**src/rtl/fifo_pkg.sv**
```systemverilog
// Shared helpers for the memory FIFO: parameter legality checks used at elaboration.
package fifo_pkg;

   function automatic int clog2(input int value);
      int result;
      result = 0;
      while ((1 << result) < value) begin
         result = result + 1;
      end
      return result;
   endfunction

   function automatic bit params_ok(input int depth, input int addr_width,
                                    input int aempty_thresh, input int afull_thresh);
      return (depth >= 2) && (depth == (1 << addr_width)) && (clog2(depth) == addr_width)
          && (aempty_thresh >= 0) && (aempty_thresh < afull_thresh)
          && (afull_thresh <= depth);
   endfunction

endpackage

```
**src/rtl/fifo_ptr.sv**
```systemverilog
// Wrapping FIFO pointer; one extra MSB distinguishes full from empty.
module fifo_ptr #(
   parameter int ADDR_WIDTH = 3
) (
   input  logic                clk,
   input  logic                reset,
   input  logic                inc,
   output logic [ADDR_WIDTH:0] ptr
);

   always_ff @(posedge clk or posedge reset) begin
      if (reset) begin
         ptr <= '0;
      end else if (inc) begin
         ptr <= ptr + (ADDR_WIDTH + 1)'(1);
      end
   end

endmodule

```
**src/rtl/mem_fifo_ctrl.sv**
```systemverilog
// Synchronous first-word-fall-through FIFO: storage, pointer pair, status decode and
// sticky error flags.
module mem_fifo_ctrl
   import fifo_pkg::*;
#(
   parameter int DATA_WIDTH    = 64,
   parameter int DEPTH         = 8,
   parameter int ADDR_WIDTH    = 3,
   parameter int AFULL_THRESH  = DEPTH - 2,
   parameter int AEMPTY_THRESH = 2
) (
   input  logic                  clk,
   input  logic                  reset,
   input  logic                  wr,
   input  logic                  rd,
   input  logic [DATA_WIDTH-1:0] datain,
   output logic [DATA_WIDTH-1:0] dataout,
   output logic                  empty,
   output logic                  full,
   output logic                  almost_empty,
   output logic                  almost_full,
   output logic [ADDR_WIDTH:0]   count,
   output logic                  overflow,
   output logic                  underflow,
   input  logic                  err_clr
);

   if (!params_ok(DEPTH, ADDR_WIDTH, AEMPTY_THRESH, AFULL_THRESH)) begin : g_bad_params
      $error("mem_fifo_ctrl: illegal DEPTH/ADDR_WIDTH/threshold combination");
   end

   localparam logic [ADDR_WIDTH:0] AF_LVL = AFULL_THRESH[ADDR_WIDTH:0];
   localparam logic [ADDR_WIDTH:0] AE_LVL = AEMPTY_THRESH[ADDR_WIDTH:0];

   logic [DATA_WIDTH-1:0] mem [0:DEPTH-1];
   logic [ADDR_WIDTH:0]   wrptr;
   logic [ADDR_WIDTH:0]   rdptr;
   logic                  rd_ok;
   logic                  wr_ok;

   fifo_ptr #(.ADDR_WIDTH(ADDR_WIDTH)) u_wrptr (
      .clk   (clk),
      .reset (reset),
      .inc   (wr_ok),
      .ptr   (wrptr)
   );

   fifo_ptr #(.ADDR_WIDTH(ADDR_WIDTH)) u_rdptr (
      .clk   (clk),
      .reset (reset),
      .inc   (rd_ok),
      .ptr   (rdptr)
   );

   always_comb begin
      empty        = (wrptr == rdptr);
      full         = (wrptr[ADDR_WIDTH] != rdptr[ADDR_WIDTH])
                  && (wrptr[ADDR_WIDTH-1:0] == rdptr[ADDR_WIDTH-1:0]);
      count        = wrptr - rdptr;
      almost_full  = (count >= AF_LVL);
      almost_empty = (count <= AE_LVL);
      rd_ok        = rd && !empty;
      // A write into a full FIFO is fine when the head slot is freed on the same edge.
      wr_ok        = wr && (!full || rd_ok);
   end

   // Storage is deliberately unreset so it can map onto RAM.
   always_ff @(posedge clk) begin
      if (wr_ok) begin
         mem[wrptr[ADDR_WIDTH-1:0]] <= datain;
      end
   end

   assign dataout = mem[rdptr[ADDR_WIDTH-1:0]];

   always_ff @(posedge clk or posedge reset) begin
      if (reset) begin
         overflow  <= 1'b0;
         underflow <= 1'b0;
      end else begin
         overflow  <= (wr && !wr_ok) || (overflow && !err_clr);
         underflow <= (rd && !rd_ok) || (underflow && !err_clr);
      end
   end

endmodule

```
**config.mk**
```make
export PLATFORM = ihp-sg13g2
export DESIGN_NAME = mem_fifo_ctrl
export DESIGN_NICKNAME = d
export VERILOG_FILES = /design/src/rtl/fifo_pkg.sv /design/src/rtl/fifo_ptr.sv /design/src/rtl/mem_fifo_ctrl.sv
export SDC_FILE = /design/constraint.sdc
export NUM_CORES = 1
export LEC_CHECK = 0
export ABC_CLOCK_PERIOD_IN_PS = 2000
export BUFFER_PORTS_ARGS = -buffer_cell sg13g2_buf_2
export CAP_MARGIN = 25
export CORE_AREA = 20 20 298 301
export DETAILED_ROUTE_END_ITERATION = 7
export DIE_AREA = 0 0 318 321
export PLACE_DENSITY = 0.81
export SKIP_CTS_REPAIR_TIMING = 1
export SLEW_MARGIN = 20
export SYNTH_ARGS = -nofsm -noshare
export SYNTH_HDL_FRONTEND = slang
export SYNTH_HIERARCHICAL = 1
export SYNTH_SLANG_ARGS = --single-unit
```
**constraint.sdc**
```tcl
create_clock -name clk -period 2 [get_ports clk]
set_clock_uncertainty 0.1 [all_clocks]
set_input_delay 0 -clock clk [delete_from_list [all_inputs] [get_ports clk]]
set_output_delay 0 -clock clk [all_outputs]
set_load 0.02 [all_outputs]
```
==> results.txt, run 1 <==
n_taps -> 0
DR DRC count -> 0
diode count -> 0
Starting DRT DRC Count -> 479
Placeable Area -> 76560 µm²
largest family of logic cells by synthesized area -> multiplexers
first-pass GRT wire length -> 114.8 mm
Root Driver -> buf_16
maxcap violations -> 0
Worst Tran Pin Value -> 0.4255 ns
CP Max Fanout -> 8
via count -> 13560
Initial Util -> 59.82%
largest net degree at the start of global routing -> 17
synth warn -> 5
H-tree Lvls -> 4
# port buffers -> 142
Die H -> 321 µm
GRT Overall Usage -> 9.592%
Worst EP required -> 2.10 ns
crit start category -> flip-flop
Placer Congestion -> 0.5252
failing checks -> max-fanout violations
mean routed wirelength per cell -> 33.07 µm
maximum vdd drop -> 0.01155 V
Metal3 Wirelength -> 33.89 mm
endpoints failing hold -> 0
post-synthesis simple-gate area fraction -> 0.9706%
die area -> 102100 µm²
outcome -> complete, but fails checks
max-fanout violation count -> 1
Final TNS setup -> 0 ns
Max Slew Vio Count -> 0
Ports -> 143
Final min period -> 1.906 ns
Clock Latency Late Sink -> 0.32 ns
FF+latch count, synth -> 522
DRT Pass-1 Iters -> 4
Critical Path Sink Type -> flip-flop
Place WS -> 0.03615 ns
Hold Slack -> 0.1711 ns
Metal4 wire len -> 1.093 mm
Leak Pwr -> 1893 nW
WS Path Type -> flip-flop to flip-flop
layout cell share with drive strength beyond 1 -> 14.06%
grt ovf -> 0
cell area power density -> 894.3 nW/µm²
P&R area growth vs syn -> 17.78%
post-synthesis sequential area ratio -> 55.84%
vias in the first global route -> 14960
Setup WS post-layout -> 0.09397 ns
post-synthesis mux area share -> 33.47%
Worst EP arrival -> 2.01 ns
std cell rows -> 73
Post-synth top cells -> mux2_1 (576), dfrbpq_1 (522), mux4_1 (128)
TritonCTS clock tree -> built
Cell Area, Synth -> 45800 µm²
complex-gate fraction of the synthesized area -> 0.3247%
Detail Placement HPWL -> 54.74 mm
Clock Sinks -> 522
Fmax -> 524.7 MHz
total wire length -> 76.23 mm
Slew HR -> 83.03%
Synth area leader -> dfrbpq_1
chip width -> 318 µm
Longest Clk Path Bufs -> 3
Via density -> 5.884
CTS buffer count -> 83
post-synthesis instance total -> 1483
Clk pin slew, worst setup/hold paths -> 0.02 ns
ys flop type -> dfrbpq_1
XOR/XNOR Fraction of Synth Area -> 0.5071%
worst min path class -> input port to flip-flop
syn_area_per_cell -> 30.88 µm²
share of the synthesized area in the top cell type -> 55.84%
Final setup viols -> 0
count leader, synth -> mux2_1
Cell variety after synth -> 30
antenna violations before repair -> 0
Detail Route Antenna Nets -> 0
Layout Nets -> 2361
top cells by area, synth -> dfrbpq_1 (56%), mux2_1 (23%), mux4_1 (11%), buf_16 (5.9%), buf_4 (2.1%)
fin crit share -> 95.30%
Metal2 WL -> 41.25 mm
[critical path, stage by stage (launching register included)]
cell and delay [ns]:
dfrbpq_1 0.27, xnor2_1 0.22, nand4_1 0.23, o21ai_1 0.18, buf_1 0.16, nor2_2 0.15
buf_8 0.13, buf_1 0.17, mux2_1 0.18
[where the power goes]
part,internal (mW),total (mW),switching (mW)
logic,8.69,14.7,5.98
registers,21.3,23.2,1.88
clock network,7.10,10.4,3.26
total,37.1,48.2,11.1
[per-stage QoR]
stage / util (%) / instance area (µm²) / total power, mW / std cells
2_1_floorplan: - / 49510 / 34.52 / 1994
4_1_cts: 68.64 / 52550 / 48.27 / 2222
3_3_place_gp: 62.84 / 48110 / 37.30 / 2124
5_1_grt: 70.46 / 53940 / 50.10 / 2305
6_report: 70.46 / 53940 / 48.24 / 2305
3_5_place_dp: 62.84 / 48110 / 37.79 / 2124
[final timing paths]
check	cells past startpoint	to	startpoint	slack, ns
worst max-delay path	8	mem[6][22]	u_rdptr/ptr[1]	0.09
worst min-delay path	5	underflow	err_clr	0.17
worst max register to register	8	mem[6][22]	u_rdptr/ptr[1]	0.09
worst min register to register	1	u_rdptr/ptr[3]	u_rdptr/ptr[3]	0.21
max in group asynchronous	3	u_wrptr/ptr[3]	reset	1.50
min in group asynchronous	3	underflow	reset	0.22
[final cells by class]
type,count,area (µm²)
Timing Repair Buffer,381,3995
Inverter,10,56.25
Sequential cell,522,25570
Multi-Input combinational cell,782,16160
Clock buffer,98,4445
Tie cell,512,3716
Fill cell,2949,22610
[kinds of logic after synthesis]
group	Yosys count
AO/OA/AOI/OAI	15
XOR/XNOR	16
buffers and inverters	178
flip-flops	522
multiplexers	704
other	1
AND/OR/NAND/NOR	47
[routing by layer]
| layer | track usage (%) | part of all wire [%] |
|---|---|---|
| Metal5 | 0 | 0 |
| Metal2 | 23.53 | 54 |
| Metal3 | 15.58 | 44 |
| Metal4 | 0.06274 | 1.4 |
[layout by cell type (no fill, tap or decap), drive strengths merged]
cell type and instances:
a21o 1, a21oi 3, a221oi 1, a22oi 2, and2 1, and3 1
buf 410, dfrbpq 522, dlygate4sd3 69, inv 10, mux2 576, mux4 128
nand2 6, nand2b 7, nand3 5, nand4 3, nor2 12, nor2b 5
nor3 5, nor4 1, o21ai 8, or3 1, tiehi 512, xnor2 11
xor2 5
[flip-flops by register name, indices dropped and copies added (netlist names)]
register and cells:
u_wrptr/ptr 4, overflow 1, mem 512, u_rdptr/ptr 4, underflow 1
Power figures use the tool's default switching activity.
==> inputs of run 2 (changes only) <==
--- a/config.mk
+++ b/config.mk
@@ -8,10 +8,12 @@
 export ABC_CLOCK_PERIOD_IN_PS = 2000
 export BUFFER_PORTS_ARGS = -buffer_cell sg13g2_buf_2
 export CAP_MARGIN = 25
-export CORE_AREA = 20 20 298 301
+export CELL_PAD_IN_SITES_DETAIL_PLACEMENT = 1
+export CELL_PAD_IN_SITES_GLOBAL_PLACEMENT = 1
+export CORE_AREA = 20 20 315 318
 export DETAILED_ROUTE_END_ITERATION = 7
-export DIE_AREA = 0 0 318 321
-export PLACE_DENSITY = 0.81
+export DIE_AREA = 0 0 335 338
+export PLACE_DENSITY_LB_ADDON = 0.1
 export SKIP_CTS_REPAIR_TIMING = 1
 export SLEW_MARGIN = 20
 export SYNTH_ARGS = -nofsm -noshare
==> run 2 against run 1 <==
Effect of this change: the run still ends with max-fanout violations unresolved; critical path depth shrank 2; wire length grew 3.9%; die area grew 11%; cell count grew 0.35%; first-iteration DRC count shrank 3.3%; largest power group unchanged.
==> results.txt, run 2 (synthesis gave the netlist of run 1 again) <==
outcome -> complete, but fails checks
failing checks -> max-fanout violations
# port buffers -> 142 (unchanged)
first-pass GRT wire length -> 118.1 mm (+2.9%)
worst hold path stage count -> 5 (unchanged)
TritonCTS clock tree -> built
CP Cell Sequence -> buf_2, buf_1, buf_4, mux4_1, mux2_1, buf_2
Starting DRT DRC Count -> 463 (-3.3%)
max-fanout violation count -> 1 (unchanged)
Clk pin slew, worst setup/hold paths -> 0.02 ns (about the same)
filler instances -> 4592 (+56%)
Leak Pwr -> 2301 nW (+22%)
Setup WS post-layout -> 0.1567 ns (+0.06274 ns)
worst min path class -> input port to flip-flop
endpoints failing hold -> 0 (unchanged)
vias in the first global route -> 15220 (+1.8%)
largest net degree at the start of global routing -> 17 (unchanged)
Place WS -> 0.07124 ns (+0.03509 ns)
Detail Route Antenna Nets -> 0 (unchanged)
Final setup viols -> 0 (unchanged)
Root Driver -> buf_16
DR DRC count -> 0 (unchanged)
max reg flops -> 512 (unchanged)
path depth of the worst reg2reg path -> 9 (+1)
Post-Route Utilization -> 62.42% (-8.0 points)
H-tree Lvls -> 4 (unchanged)
std cell rows -> 78 (+6.8%)
area of the multi-input gates -> 16160 µm² (unchanged)
maxcap violations -> 0 (unchanged)
WS Path Type -> flip-flop to output pin
Slew HR -> 81.42% (-1.6 points)
WP buf/inv -> 4 (+1)
stages on the worst setup path -> 6 (-2)
CP delay by family, top -> buffers and inverters
mean routed wirelength per cell -> 34.25 µm (+3.6%)
most frequent cells in the layout -> mux2_1 (576), dfrbpq_1 (522), tiehi (512), buf_2 (186), mux4_1 (128)
Clock Sinks -> 522 (unchanged)
most common cell after layout, fill and taps aside -> mux2_1
CP Max Fanout -> 8 (unchanged)
Longest Clk Path Bufs -> 3 (unchanged)
via count -> 13340 (-1.7%)
CP max stage cell -> mux4_1
most used cell, CP -> buf_2
grt ovf -> 0 (unchanged)
register area -> 25570 µm² (unchanged)
Layout Nets -> 2369 (+0.34%)
CTS buffer count -> 83 (unchanged)
Worst EP arrival -> 1.74 ns (-0.27 ns)
Die H -> 338 µm (+5.3%)
DRT Pass-1 Iters -> 4 (unchanged)
Overall Power -> 48.27 mW (about the same)
P&R area growth vs syn -> 18.43%
Final min period -> 1.843 ns (-0.06274 ns)
Worst Tran Pin Value -> 0.4660 ns (+0.04051 ns)
layout cell share with drive strength beyond 1 -> 14.70% (+0.64 points)
Hold Crit Start -> err_clr
Hold Slack -> 0.1662 ns (-0.004906 ns)
Via density -> 5.765 (-2.0%)
GRT Overall Usage -> 9.026% (-0.57 points)
Critical Path Source -> u_rdptr/ptr[2]
diode count -> 0 (unchanged)
Fmax -> 542.5 MHz (+3.4%)
post-route design area -> 54240 µm² (+0.55%)
crit start category -> flip-flop
chip width -> 335 µm (+5.3%)
Initial Util -> 52.71% (-7.1 points)
Clock Latency Late Sink -> 0.33 ns (about the same)
antenna violations before repair -> 0 (unchanged)
die area -> 113200 µm² (+11%)
fin crit share -> 92.16% (-3.1 points)
total wire length -> 79.22 mm (+3.9%)
n_taps -> 0 (unchanged)
worst r2r src -> u_rdptr/ptr[2]
Worst EP required -> 1.90 ns (-0.20 ns)
Placeable Area -> 86900 µm² (+14%)
Max Slew Vio Count -> 0 (unchanged)
cell area power density -> 890.0 nW/µm² (-0.48%)
CP peak stage delay -> 0.27 ns (about the same)
Critical Path Sink Type -> output pin
Detail Placement HPWL -> 56.34 mm (+2.9%)
Ports -> 143 (unchanged)
Post-DP Area -> 48410 µm² (+0.63%)
maximum vdd drop -> 0.01050 V (-9.1%)
Placer Congestion -> 0.5009 (-4.6%)
[run 2: routing by layer]
| metal | global-route usage [%] | wire length (µm) | up-vias |
|---|---|---|---|
| Metal1 | - | - | 7133 |
| Metal2 | 21.85 | 43360 | 6157 |
| Metal3 | 14.96 | 35470 | 45 |
| Metal4 | 0 | 389 | 0 |
| Metal5 | 0 | 0 | - |
[run 2: cell type report]
class | count | share of cell area [%]
tie | 512 | 6.851
multi-input combinational | 782 | 29.79
timing repair buffer | 389 | 7.912
inverter | 10 | 0.1004
clock buffer | 98 | 8.196
sequential | 522 | 47.15
[run 2: tightest hold or removal path: stages]
cell and delay (ns):
buf_2 0.05, inv_1 0.04, a22oi_1 0.07, dlygate4sd3_1 0.37, inv_1 0.03
[run 2: where the power goes]
group          internal, mW  switching (mW)  total (mW)
combinational          8.77            5.97        14.7
clock                  7.10            3.28        10.4
sequential             21.3            1.82        23.1
total                  37.2            11.1        48.3
[run 2: path summary, 6_finish.rpt]
path | endpoint | slack (ns)
worst min register to register | mem[4][36] | 0.21
worst min-delay path | overflow | 0.17
worst max register to register | mem[4][60] | 0.16
max in group asynchronous | u_rdptr/ptr[2] | 1.50
worst max-delay path | dataout[13] | 0.16
min in group asynchronous | underflow | 0.21
[run 2: per-stage QoR]
stage	TNS, ns	instances
final	0	2313
after global routing	-0.03370	2313
after CTS	-8.985	2231
after detailed placement	0	2133
after global placement	0	2133
after floorplan	0	1994
